File: src/rtl/serial_add_pkg.sv
// Shared types for the bit-serial adder sequencer.
// Optional macro SERIAL_ADD_OVF_EN (used by the interface and top) adds a signed-overflow output.
package serial_add_pkg;

  typedef enum logic [1:0] {
    IDLE  = 2'd0,
    SHIFT = 2'd1,
    DONE  = 2'd2
  } sa_state_t;

  localparam int SA_WIDTH_DEFAULT = 4;

endpackage

File: src/rtl/serial_add_ctrl_if.sv
// Requester-side handshake and result bus of the serial adder.
// SERIAL_ADD_OVF_EN adds the ovf result bit.
interface serial_add_ctrl_if #(
  parameter int WIDTH = 4
);
  logic             start;
  logic [WIDTH-1:0] a;
  logic [WIDTH-1:0] b;
  logic             cin;
  logic             busy;
  logic             done;
  logic [WIDTH-1:0] s;
  logic             cout;
`ifdef SERIAL_ADD_OVF_EN
  logic             ovf;

  modport master (output start, a, b, cin, input busy, done, s, cout, ovf);
  modport slave  (input start, a, b, cin, output busy, done, s, cout, ovf);
`else
  modport master (output start, a, b, cin, input busy, done, s, cout);
  modport slave  (input start, a, b, cin, output busy, done, s, cout);
`endif
endinterface

File: src/rtl/serial_add_ctrl_fulladder.sv
// Existing 1-bit full-adder cell, shared by every bit position of the serial adder.
module fulladder (
  input  logic a,
  input  logic b,
  input  logic cin,
  output logic s,
  output logic cout
);
  assign s    = a ^ b ^ cin;
  assign cout = (a & b) | (cin & (a ^ b));
endmodule

File: src/rtl/serial_add_ctrl.sv
// Bit-serial WIDTH-bit adder: one shared full adder, one bit per clock, LSB first.
// Define SERIAL_ADD_OVF_EN to also register two's-complement overflow (ovf).
module serial_add_ctrl
  import serial_add_pkg::*;
#(
  parameter int WIDTH = SA_WIDTH_DEFAULT
) (
  input  logic               clk,
  input  logic               rst,
  serial_add_ctrl_if.slave   bus
);
  localparam int CNT_W = $clog2(WIDTH + 1);

  sa_state_t          r_state;
  logic [WIDTH-1:0]   r_op_a;
  logic [WIDTH-1:0]   r_op_b;
  logic               r_carry;
  logic [CNT_W-1:0]   r_cnt;
  logic [WIDTH-2:0]   r_acc;
  logic [WIDTH-1:0]   r_s;
  logic               r_cout;
  logic               r_busy;
  logic               r_done;

  logic               w_fa_s;
  logic               w_fa_cout;
  logic [WIDTH-1:0]   w_acc_cat;
  logic               w_last;

  fulladder u_fa (
    .a    (r_op_a[0]),
    .b    (r_op_b[0]),
    .cin  (r_carry),
    .s    (w_fa_s),
    .cout (w_fa_cout)
  );

  // The accumulator holds only WIDTH-1 bits; the final sum bit comes straight from the adder.
  assign w_acc_cat = {w_fa_s, r_acc};
  assign w_last    = (r_cnt == CNT_W'(WIDTH - 1));

`ifdef SERIAL_ADD_OVF_EN
  logic r_ovf;
  assign bus.ovf = r_ovf;
`endif

  always_ff @(posedge clk) begin
    if (rst) begin
      r_state <= IDLE;
      r_op_a  <= '0;
      r_op_b  <= '0;
      r_carry <= 1'b0;
      r_cnt   <= '0;
      r_acc   <= '0;
      r_s     <= '0;
      r_cout  <= 1'b0;
      r_busy  <= 1'b0;
      r_done  <= 1'b0;
`ifdef SERIAL_ADD_OVF_EN
      r_ovf   <= 1'b0;
`endif
    end else begin
      case (r_state)
        IDLE: begin
          if (bus.start) begin
            r_op_a  <= bus.a;
            r_op_b  <= bus.b;
            r_carry <= bus.cin;
            r_cnt   <= '0;
            r_acc   <= '0;
            r_busy  <= 1'b1;
            r_state <= SHIFT;
          end
        end
        SHIFT: begin
          r_acc   <= w_acc_cat[WIDTH-1:1];
          r_carry <= w_fa_cout;
          r_op_a  <= r_op_a >> 1;
          r_op_b  <= r_op_b >> 1;
          r_cnt   <= r_cnt + CNT_W'(1);
          if (w_last) begin
            r_s     <= w_acc_cat;
            r_cout  <= w_fa_cout;
            r_done  <= 1'b1;
            r_busy  <= 1'b0;
            r_state <= DONE;
`ifdef SERIAL_ADD_OVF_EN
            // r_carry is still the carry into the MSB at this edge
            r_ovf   <= r_carry ^ w_fa_cout;
`endif
          end
        end
        DONE: begin
          r_done  <= 1'b0;
          r_state <= IDLE;
        end
        default: r_state <= IDLE;
      endcase
    end
  end

  assign bus.busy = r_busy;
  assign bus.done = r_done;
  assign bus.s    = r_s;
  assign bus.cout = r_cout;

endmodule

File: src/flat_wrapper.sv
// flat-port wrapper written by rule: the top's interface ports become plain ports
module serial_add_ctrl_flat import serial_add_pkg::*;
#(
  parameter int WIDTH = SA_WIDTH_DEFAULT
)
  (clk, rst, bus_start, bus_a, bus_b, bus_cin, bus_busy, bus_done, bus_s, bus_cout);
  serial_add_ctrl_if #(.WIDTH(WIDTH)) bus_i ();
  input  logic clk;
  input  logic rst;
  input wire logic [$bits(bus_i.start)-1:0] bus_start;
  input wire logic [$bits(bus_i.a)-1:0] bus_a;
  input wire logic [$bits(bus_i.b)-1:0] bus_b;
  input wire logic [$bits(bus_i.cin)-1:0] bus_cin;
  output wire logic [$bits(bus_i.busy)-1:0] bus_busy;
  output wire logic [$bits(bus_i.done)-1:0] bus_done;
  output wire logic [$bits(bus_i.s)-1:0] bus_s;
  output wire logic [$bits(bus_i.cout)-1:0] bus_cout;
  assign bus_i.start = bus_start;
  assign bus_i.a = bus_a;
  assign bus_i.b = bus_b;
  assign bus_i.cin = bus_cin;
  assign bus_busy = bus_i.busy;
  assign bus_done = bus_i.done;
  assign bus_s = bus_i.s;
  assign bus_cout = bus_i.cout;
  serial_add_ctrl #(.WIDTH(WIDTH)) u_core (.clk(clk), .rst(rst), .bus(bus_i));
endmodule
File: config.mk
export PLATFORM = asap7
export DESIGN_NAME = serial_add_ctrl_flat
export DESIGN_NICKNAME = d
export VERILOG_FILES = /design/src/rtl/serial_add_pkg.sv /design/src/rtl/serial_add_ctrl_if.sv /design/src/rtl/serial_add_ctrl_fulladder.sv /design/src/rtl/serial_add_ctrl.sv /design/src/flat_wrapper.sv
export SDC_FILE = /design/constraint.sdc
export NUM_CORES = 1
export LEC_CHECK = 0
export ABC_AREA = 1
export BUFFER_PORTS_ARGS = -buffer_cell BUFx2_ASAP7_75t_R
export CORE_MARGIN = 1
export CORE_UTILIZATION = 51
export CORNER = WC
export DETAILED_ROUTE_END_ITERATION = 7
export PLACE_DENSITY = 0.83
export SKIP_CTS_REPAIR_TIMING = 1
export SYNTH_ARGS = -nofsm -noshare
export SYNTH_HDL_FRONTEND = slang
export SYNTH_HIERARCHICAL = 1
export SYNTH_MINIMUM_KEEP_SIZE = 0
export SYNTH_SLANG_ARGS = --single-unit
File: constraint.sdc
# times in ps, capacitances in fF
create_clock -name clk -period 320 [get_ports clk]
set_input_delay 16 -clock clk [delete_from_list [all_inputs] [get_ports clk]]
set_output_delay 16 -clock clk [all_outputs]
set_load 3 [all_outputs]
* Word-level counts from Yosys, hierarchy flattened *
Index checks and enable logic that the tools add are counted.

cells by class
  reduce and logical (&&, ||, !) cells = 8
  bitwise gates (word level) = 5
  muxes and demuxes = 17
  equality and inequality tests = 5
  add/sub/neg operators = 1

operators by type and width
  cell                                                                    count
  4-bit case mux with 2 select lines                                      2
  3-bit case mux with 2 select lines                                      2
  4-bit 2-to-1 mux                                                        2
  2-bit AND reduction                                                     4
  1-bit case mux with 2 select lines                                      3
  1-bit 2-to-1 mux                                                        4
  2-bit 2-to-1 mux                                                        2
  2-bit case mux with 2 select lines                                      1
  2-bit nonzero test                                                      2
  3-bit by 1-bit adder with 3-bit output (second input constant)          1
  3-bit by 2-bit equality test with 1-bit output (second input constant)  1
  3-bit 2-to-1 mux                                                        1
  3-bit AND reduction                                                     1
  1-bit AND                                                               2
  2-bit by 1-bit equality test with 1-bit output (second input constant)  1
  2-bit equality test (second input constant)                             1
  2-bit zero test                                                         1
  2-bit by 1-bit != test with 1-bit output (second input constant)        1
  2-bit != test (second input constant)                                   1
  1-bit bitwise XOR                                                       2
  1-bit OR                                                                1

storage, ports and cells
  register bits after elaboration = 24
  input port bits = 12

* Depth between registers and ports, before layout *
Gate-level depths: netlist (run 1).

  depth in word-level cells = 4
  depth in mapped cells = 6

* Hierarchy *
Netlist (run 1), hierarchy kept.

modules (own cells, without submodules)
  module           times used  sequential area each (um^2)  cells an instance  area each (um^2)
  serial_add_ctrl  1           6.998                        140                18.065
  fulladder        1           0.000                        3                  0.350

* Worst setup path after synthesis (run 1) *
Ideal clock, no wire load.

  kind = register to register
  start point = register u_core.r_op_b[0]
  end point = register u_core.r_acc[2]
  data arrival time = 283.7 ps
  required time = 291.0 ps
  period minus slack after synthesis = 312.7 ps
  cell stages (with the launch flop) = 6
  path buffers = 0
  setup slack = 7.3 ps
  library setup time = 29.0 ps
  cell sequence = DFFHQNx1 INVx1 FAx1 INVx3 AND3x1 OA21x2

between the ends
  longest elaborated chain between the ends = 3

ends and longest elaborated chain
  what                                RTL line                        RTL
  start: declaration                  serial_add_ctrl.sv:16           logic [WIDTH-1:0] r_op_b;
  start signal: assignment            serial_add_ctrl.sv:67           r_op_b <= bus.b;
  start signal: assignment            serial_add_ctrl.sv:79           r_op_b <= r_op_b >> 1;
  1-bit bitwise XOR (2 in series)     serial_add_ctrl_fulladder.sv:9  assign s = a ^ b ^ cin;
  net u_core.w_fa_s                   serial_add_ctrl.sv:25           logic w_fa_s;
  3-bit case mux with 2 select lines  serial_add_ctrl.sv:63           case (r_state)
  end signal: assignment              serial_add_ctrl.sv:76           r_acc <= w_acc_cat[WIDTH-1:1];
  end: declaration                    serial_add_ctrl.sv:19           logic [WIDTH-2:0] r_acc;

The timed path passes the listed nets, and every way through them passes these cells.
A chain may end at the register's enable or synchronous reset.

* Final worst setup path (run 1) *
  start point = register u_core.r_op_a[0]
  end point = register u_core.r_acc[2]

between the ends
  longest elaborated chain between the ends = 3

ends and longest elaborated chain
  what                                RTL line                        RTL
  start: declaration                  serial_add_ctrl.sv:15           logic [WIDTH-1:0] r_op_a;
  start signal: assignment            serial_add_ctrl.sv:66           r_op_a <= bus.a;
  start signal: assignment            serial_add_ctrl.sv:78           r_op_a <= r_op_a >> 1;
  1-bit bitwise XOR (2 in series)     serial_add_ctrl_fulladder.sv:9
  net u_core.w_fa_s                   serial_add_ctrl.sv:25
  3-bit case mux with 2 select lines  serial_add_ctrl.sv:63

The timed path passes the listed nets, and every way through them passes these cells.

==> impl_results.md, run 1 <==
* Status: finished, violations left
* Failing checks: setup timing
* Seq pwr share at between 50% and 60%
* Multi-input logic area at ~9.4 sq um
* Maximum VDD drop at ~2.5 mV
* M4 WL at 15 um
* Synth top cells by count: INVx1 (27), DFFHQNx1 (24), AOI21x1 (20)
* Via/cell ratio at about 5.4
* Die Width at 8.01 um
* Rows at 21
* Routed WL at around 290 um
* Initial Utilization at between 50 and 60%
* Worst setup path category: flip-flop to flip-flop
* Crit. End Element: flip-flop
* TritonCTS Buffers at 3
* Final HPWL DP at about 220 um
* Power density over cell area at 6080 mW/mm^2
* CTS H-Tree Depth at 1
* GRT Util Overall at 5.63%
* TritonCTS clock tree: built
* Synth Warn # at 34
* Reg area at 7.00 sq um
* MaxCap Viol Count at 0
* Clock Tree Root: BUFx2
* Crit path DAT at roughly 380 ps
* Crit path max fanout at 2
* Initial drt markers at 5
* Worst path top cell family by delay: adder cells
* CP max-delay cell: FAx1
* Leakage power total at 255 nW
* Final Skew at approximately 7.4 ps
* Mapped Area at roughly 18 sq um
* Primary FF master, synth: DFFHQNx1
* IO buf count at 18
* Register area share after synthesis at between 30% and 40%
* Critical Path RT at 374 ps
* Avg Inst Size Synth at between 0.1 and 0.15 sq um
* Largest net degree at the start of global routing at 15
* Largest cells by area after synthesis: DFFHQNx1 (38%), AOI21x1 (13%), OAI21x1 (12%)
* Synth async-reset ratio at 0%
* CP Launch Type: flip-flop
* Synth cell types at 23
* Achievable Freq at roughly 3100 MHz
* M2 wire length at between 100 and 150 um
* Layout fillers at between 150 and 200
* Final setup vio count at 1
* ANT nets after route at 0
* RSZ-0062 raised after global routing: yes
* Diodes inserted at 0
* Chip Height at between 8 and 9 um
* Post-synth top area share at between 30% and 40%
* Routability cong. at around 0.46
* Count leader, synth: INVx1
* Slowest stage delay, CP at about 95 ps
* Pre-antenna DRT Iters at 2
* Per-cell routed wire length at ~1.3 um
* Grt ovf at 0
* Global-route wire length before repair at ~480 um
* Routed via count at around 1300
* DIE AREA at ~64 sq um
* Slew HR at between 50% and 60%
* Yosys reg bits at 24
* CP bufs+invs at 2
* Dpl ws at -0.856 ps
* Synth-to-layout area growth at 25.3%
* Slew @ Worst Pin at approximately 150 ps
* Fin. Hold Viols at 0
* Worst Hold Class: input port to flip-flop
* Post-Syn Nets at around 160
* Clock Sink Count at 24
* I/O Pins at 19
* NumNets Final at between 200 and 250
* M3 WL at about 150 um
* CTS clk-pin slew, worst paths at 64 ps
* Int Pwr at 0.0988 mW
* Clock power share at 23.3%
* Setup TNS at -2.38 ps
* Slew Limit Fails at 0
* Combinational power share at a little under a quarter
* Area leader, netlist: DFFHQNx1
* Fin crit share at 101%
* DRC at 0
* Minimum clock period at about 320 ps
* Fraction of layout cells with a size suffix above 1 at between 30% and 40%
* Vias in the first global route at ~1200
* CTS Buffer Depth at 2
* Core area at around 34 sq um
* Clock Latency Late Sink at 73 ps
* P_sw at 0.0411 mW
* Sw Ratio at 29.3%
* Slack of the critical path at -2.38 ps
* Cells after Synth at between 100 and 150
* Crit-path cells: INVx2, FAx1, INVx3, AND3x1, OA21x2
registers in the layout (all words and copies together), names as in the netlist:
register	flops
u_core/r_op_b	4
u_core/r_op_a	4
u_core/bus.done	1
u_core/bus.s	4
u_core/r_carry	1
u_core/bus.busy	1
u_core/bus.cout	1
u_core/r_state	2
u_core/r_acc	3
u_core/r_cnt	3
final timing paths:
kind               startpoint  cells past startpoint               to  slack, ps
max          u_core/r_op_a[0]                      5  u_core/r_acc[2]         -2
min                       rst                      4  u_core/bus.s[2]         13
max reg2reg  u_core/r_op_a[0]                      5  u_core/r_acc[2]         -2
min reg2reg   u_core/bus.cout                      3  u_core/bus.cout         91
area by class of cell:
class                   instances  area share, %
inverters                      31           6.64
multi-input cells              83           40.6
well taps                      42           5.31
repair buffers                 48           15.6
clock buffers                   4           1.45
flip-flops and latches         24           30.3
power groups by stage:
| stage | Clock [mW] | Combinational, mW | Sequential (mW) |
|---|---|---|---|
| finish | 0.0327 | 0.0318 | 0.0756 |
| global route | 0.0352 | 0.0335 | 0.0759 |
| CTS | 0.0333 | 0.0280 | 0.0755 |
| detailed placement | 0 | 0.0280 | 0.0784 |
| global placement | 0 | 0.0275 | 0.0783 |
| floorplan | 0 | 0.0231 | 0.0782 |
layer usage:
layer	share of wire (%)	vias up	track usage [%]
M7	0	-	0
M6	0	0	0
M5	4.4	0	2.37
M4	5.1	16	1.70
M3	50	42	11.6
M2	40	660	11.8
M1	-	541	-
tightest hold or removal path: stages:
cell     delay, ps
BUFx2           19
BUFx2           28
BUFx2           39
AOI21x1         16
cell usage in the layout (no fill, tap or decap):
master	netlist	layout
AO21x1	2	2
BUFx3	1	2
INVx4	1	1
DFFHQNx1	24	24
OR2x2	1	1
INVx3	3	3
FAx1	1	1
INVx2	0	3
BUFx2	2	48
AOI21x1	20	20
AOI211x1	1	1
OA21x2	5	5
BUFx4f	1	1
NOR2x1	7	7
AND3x1	1	1
OR3x1	1	1
NAND3x1	6	6
INVx1	27	24
NAND2x1	16	15
OAI21x1	19	19
XOR2x2	1	1
NOR3x1	1	1
BUFx6f	0	1
NAND2x2	1	2
logic make-up (layout without fill, tap and decap cells):
| group | Yosys count | count (layout) | synth area share, % |
|---|---|---|---|
| xor+xnor | 1 | 1 | 0.871 |
| buf+inv | 36 | 83 | 11.4 |
| simple gates | 34 | 34 | 19.2 |
| fa+ha+maj | 1 | 1 | 1.11 |
| compound gates | 47 | 47 | 29.4 |
| flops | 24 | 24 | 38.0 |
stage by stage:
step                      hold WS (ps)  util (%)  power (mW)  instances  cell area (sq um)
final                             13.3      68.5       0.140        232               23.1
after global placement            56.0      62.4       0.106        206               21.0
after global routing              13.6      68.5       0.145        232               23.1
after floorplan                   28.4         -       0.101        143               18.4
after detailed placement          56.7      62.4       0.106        206               21.0
after CTS                        -34.3      63.4       0.137        210               21.4
(Power assumes the default switching activity.)
==> inputs of run 2 (changes only) <==
REMOVE_ABC_BUFFERS = 1   (was unset)
==> run 2 against run 1 <==
Compared with the run above: the run still ends with setup timing unresolved; sequential power is essentially flat; cell area grew 0.44%; cell count stayed put; utilization rose by 0.30 points; setup slack got worse by 1.3 ps; sequential share of layout area is 0.13 points lower; clock power is 1% higher; hold slack better by 4.3 ps; critical path depth unchanged; combinational power up 2%; non-clock buffer count stayed put; largest power group unchanged.
==> impl_results.md, run 2 (same netlist as run 1, synthesis figures left out) <==
* Status: finished, violations left
* Failing checks: setup timing
* Final design utilization at just under 70%
* RSZ-0062 raised after global routing: yes
* Worst setup path category: flip-flop to flip-flop
* Final setup vio count at 2
* I/O Pins at 19
* Leading cell type in the layout, fill and taps excluded: BUFx2
* Clock Tree Root: BUFx2
* Maximum VDD drop at 2.21 mV
* Fraction of layout cells with a size suffix above 1 at a little over a third
* Setup TNS at -5.21 ps
* Per-cell routed wire length at roughly 1.3 um
* Clock Sink Count at 24
* Crit. End Element: flip-flop
* Fin crit share at 101%
* Achievable Freq at 3090 MHz
* Initial Utilization at a little over half
* Clock Latency Late Sink at between 70 and 80 ps
* CTS Buffer Depth at 2
* Largest net degree at the start of global routing at 14
* Final Skew at around 6.7 ps
* Chip Height at around 8.0 um
* Routability cong. at roughly 0.46
* TritonCTS clock tree: built
* CTS H-Tree Depth at 1
* Dpl ws at -7.44 ps
* IO buf count at 18
* Via/cell ratio at 5.63
* CTS clk-pin slew, worst paths at 62 ps
* Die Width at 8.01 um
* Critical Path RT at 375 ps
* Crit-path cells: INVx2, FAx1, INVx3, AND3x1, OA21x2
* Leakage power total at between 200 and 300 nW
* Slack of the critical path at -3.66 ps
* Pre-antenna DRT Iters at 2
* CP Launch Type: flip-flop
* Vias in the first global route at approximately 1200
* DIE AREA at about 64 sq um
* Dpl cell area at 21.0 sq um
* DRC at 0
* CP max-delay cell: FAx1
* Rows at 21
* CP bufs+invs at 2
* Core area at between 30 and 40 sq um
* Synth-to-layout area growth at 25.8%
* ANT nets after route at 0
* Slowest stage delay, CP at 95 ps
* Crit path DAT at around 380 ps
* Minimum clock period at 324 ps
* Power density over cell area at between 6000 and 7000 mW/mm^2
* MaxCap Viol Count at 0
* Diodes inserted at 0
* Commonest non-fill, non-tap cells in the layout: BUFx2 (45), INVx1 (24), DFFHQNx1 (24)
* Routed via count at 1306
* Slew HR at a little over half
* Slew Limit Fails at 0
* Fin area at roughly 23 sq um
* Worst hold margin at roughly 18 ps
* Slew @ Worst Pin at around 150 ps
* Worst Hold Class: input port to flip-flop
* Final HPWL DP at around 230 um
* Global-route wire length before repair at approximately 490 um
* Crit path max fanout at 2
* Grt ovf at 0
* TritonCTS Buffers at 3
* Fin. Hold Viols at 0
* NumNets Final at 204
* GRT Util Overall at 5.90%
* Routed WL at between 300 and 400 um
* Initial drt markers at 23
* Worst path top cell family by delay: adder cells
-- run 2: cell count changes in the layout (fill, tap and decap cells not counted) --
cell,previous run,this run
BUFx2,48,45
BUFx3,2,4
BUFx6f,1,2
-- run 2: power breakdown --
group          total (mW)  internal (mW)  leakage (nW)  switching [mW]
logic              0.0324         0.0136           187          0.0186
clock network      0.0331         0.0120          4.71          0.0210
registers          0.0756         0.0735          63.9         0.00204
total               0.141         0.0991           256          0.0417
-- run 2: worst reg2reg max path, stage delays in order, from the launching register on --
cell	delay (ps)
DFFHQNx1	94
INVx2	26
FAx1	95
INVx3	21
AND3x1	38
OA21x2	31
-- run 2: path summary, 6_finish.rpt --
check	start	endpoint	slack [ps]	cells after the start
setup / recovery	u_core/r_op_b[0]	u_core/r_acc[2]	-4	5
hold / removal	bus_start	u_core/r_op_a[1]	18	5
setup reg to reg	u_core/r_op_b[0]	u_core/r_acc[2]	-4	5
hold reg to reg	u_core/bus.s[1]	u_core/bus.s[1]	93	3
-- run 2: area by class of cell --
| cell class | count | area, sq um |
|---|---|---|
| Clock buffer | 4 | 0.335 |
| Fill cell | 181 | 10.5 |
| Inverter | 31 | 1.53 |
| Multi-Input combinational cell | 83 | 9.37 |
| Sequential cell | 24 | 7.00 |
| Tap cell | 42 | 1.22 |
| Timing Repair Buffer | 48 | 3.70 |
-- run 2: per-layer routing --
metal | share of wire [%] | vias up | routed length, um | global-route usage [%]
M1 | - | 541 | - | -
M2 | 37 | 698 | 114 | 11.9
M3 | 52 | 50 | 161 | 11.7
M4 | 4.8 | 17 | 15 | 1.70
M5 | 6.1 | 0 | 19 | 3.75
M6 | 0 | 0 | 0 | 0
M7 | 0 | - | 0 | 0
-- run 2: through the flow --
stage          instances  power, mW
6_report             232      0.141
5_1_grt              232      0.145
4_1_cts              209      0.136
3_5_place_dp         205      0.105
3_3_place_gp         205      0.105
2_1_floorplan        138     0.0984
==> inputs of run 3 (changes only) <==
ABC_AREA = unset   (was 1)
PLACE_DENSITY = 0.84   (was 0.83)
==> run 3 against run 2 <==
Compared with the run above: critical path depth is the same; global-route usage increased by 0.12 points; cell count shrank 9.9%; largest cell class unchanged; the flow still finishes with violations (setup timing); routed wire length is 7.7% lower; setup slack got worse by 1.7 ps; sequential power about the same; synthesized area decreased by 8.3%; clock-buffer cell count unchanged; maximum frequency decreased by 0.51%; non-clock buffer count up 2.
==> impl_results.md, run 3 <==
* Fraction of layout cells with a size suffix above 1 at 52.1%
* Crit path max fanout at 2
* CTS Buffer Depth at 2
* Die Width at a little under 8 um
* Grt ovf at 0
* Achievable Freq at 3070 MHz
* Clock Sink Count at 24
* Cells after Synth at 124
* Worst R2R Path Depth at 5
* Final HPWL DP at 216 um
* Primary FF master, synth: DFFHQNx1
* Chip Height at approximately 7.8 um
* Avg Inst Size Synth at roughly 0.14 sq um
* Dpl ws at 4.11 ps
* Area leader, netlist: DFFHQNx1
* Slew @ Worst Pin at ~120 ps
* Worst setup path category: flip-flop to flip-flop
* Fin area at 21.2 sq um
* Synth top cells by count: DFFHQNx1 (24), OA21x2 (17), INVx1 (16)
* IO buf count at 18
* Commonest non-fill, non-tap cells in the layout: BUFx2 (46), DFFHQNx1 (24), OA21x2 (17)
* R2r setup slk at -5 ps
* Worst path top cell family by delay: flip-flops
* TritonCTS clock tree: built
* Dpl cell area at roughly 19 sq um
* M4 WL at 23 um
* Core area at 32.5 sq um
* GRT Util Overall at about 6.0%
* Clock Latency Late Sink at 73 ps
* Crit path DAT at around 380 ps
* Maximum VDD drop at 3.75 mV
* ANT nets after route at 0
* CP Launch Type: flip-flop
* Largest cells by area after synthesis: DFFHQNx1 (41%), OA21x2 (10%), AOI221x1 (6.0%)
* Synth Warn # at 34
* I/O Pins at 19
* Slack of the critical path at -5.32 ps
* CTS clk-pin slew, worst paths at between 60 and 70 ps
* Rows at 21
* Vias in the first global route at 1095
* Initial Utilization at a little over half
* Placed Cells at 187
* Leading cell type in the layout, fill and taps excluded: BUFx2
* Routed WL at 286 um
* Leakage power total at approximately 250 nW
* Register area share after synthesis at roughly two fifths
* CTS H-Tree Depth at 1
* Count leader, synth: DFFHQNx1
* Minimum clock period at approximately 330 ps
* DIE AREA at approximately 60 sq um
* Slew HR at a little over three fifths
* Crit. End Element: flip-flop
* Routed via count at between 1000 and 1500
* Finished Layout Cells at 209
* Worst Hold Class: input port to flip-flop
* Via/cell ratio at between 5 and 6
* Mapped Area at around 17 sq um
* Post-synth top area share at between 40 and 50%
* Routability cong. at approximately 0.48
* NumNets Final at approximately 180
* Critical Path RT at ~370 ps
* TritonCTS Buffers at 3
* Final Skew at around 7.6 ps
* Hold endpoint: u_core/r_op_b[0]
* Crit-path cells: INVx2, FAx1, INVx3, AO32x1, AND2x2
* Slowest stage delay, CP at approximately 100 ps
* Crit. Startpoint: u_core/r_carry
* Fin. Hold Viols at 0
* Hold Path Cell Cnt at 4
* R2r endpoint: u_core/r_acc[2]
* Per-cell routed wire length at 1.37 um
* MaxCap Viol Count at 0
* Min-delay src: bus_b[0]
* Clock Tree Root: BUFx2
* Largest net degree at the start of global routing at 15
* Status: finished, violations left
* DRC at 0
* Failing checks: setup timing
* M2 wire length at between 100 and 150 um
* Fin crit share at 102%
* Yosys reg bits at 24
* M3 WL at 145 um
* Pre-antenna DRT Iters at 2
* Diodes inserted at 0
* CP max-delay cell: DFFHQNx1
* CP bufs+invs at 2
* R2R Path Start: u_core/r_carry
* Worst hold margin at around 4 ps
* Final setup vio count at 2
* Global-route wire length before repair at between 400 and 500 um
* Slew Limit Fails at 0
* Power density over cell area at approximately 6400 mW/mm^2
* Synth async-reset ratio at 0%
* RSZ-0062 raised after global routing: yes
* Synth-to-layout area growth at 25.8%
* Initial drt markers at 20
* Synth cell types at 28
==> run 3: cell count changes after synthesis, sizes merged, moves of 3 or more <==
cell,delta
AOI221,+5
OA21,+12
NOR2,-5
OAI21,-18
AND3,+3
NAND3,-6
BUF,+6
AND2,+5
AO21,+3
OA211,+3
NAND2,-8
INV,-11
AOI21,-14
==> run 3: layout make-up <==
cell class | instances | area (sq um)
Fill cell | 167 | 11.2
Sequential cell | 24 | 7.00
Timing Repair Buffer | 50 | 3.92
Multi-Input combinational cell | 69 | 7.79
Clock buffer | 4 | 0.335
Tap cell | 42 | 1.22
Inverter | 20 | 0.977
==> run 3: cells by family (layout without fill, tap and decap cells) <==
kind of cell | count (synthesis) | count (layout) | synth area share, %
and+or+nand+nor | 24 | 24 | 13.2
AOI/OAI and AO/OA | 43 | 43 | 30.7
DFF | 24 | 24 | 41.5
xor gates and xnor gates | 1 | 1 | 0.950
adders and majority gates | 1 | 1 | 1.21
buffers and inverters | 31 | 74 | 12.4
==> run 3: worst max path at each step <==
stage                                  to  slack, ps  cells past startpoint
after floorplan           u_core/bus.cout        -34                      4
after global placement    u_core/r_acc[2]         10                      5
after detailed placement  u_core/r_acc[2]          4                      5
after CTS                 u_core/r_acc[2]         -7                      5
after global routing      u_core/r_acc[2]        -15                      5
final                     u_core/r_acc[2]         -5                      5
==> run 3: metal layers <==
metal / vias to the layer above / track usage (%) / part of all wire [%]
M4: 10 / 2.31 / 8.0
M3: 48 / 12.1 / 51
M7: - / 0 / 0
M6: 0 / 0 / 0
M5: 0 / 1.74 / 1.7
M2: 621 / 13.4 / 39
M1: 500 / - / -
==> run 3: report_power, final <==
part	internal (mW)	switching [mW]	total [mW]
combinational	0.0143	0.0127	0.0271
clock	0.0120	0.0208	0.0328
sequential	0.0734	0.00226	0.0757
==> run 3: metrics by stage <==
stage / utilization [%] / TNS (ps) / total power, mW
floorplan: - / -123 / 0.0953
detailed placement: 60.0 / 0 / 0.103
global route: 65.5 / -52.8 / 0.140
global placement: 60.0 / 0 / 0.102
finish: 65.5 / -8.65 / 0.136
CTS: 61.0 / -39.7 / 0.133
==> run 3: worst reg2reg max path: stages (launching register included) <==
cell and delay (ps):
DFFHQNx1 99, INVx2 25, FAx1 96, INVx3 20, AO32x1 36, AND2x2 30
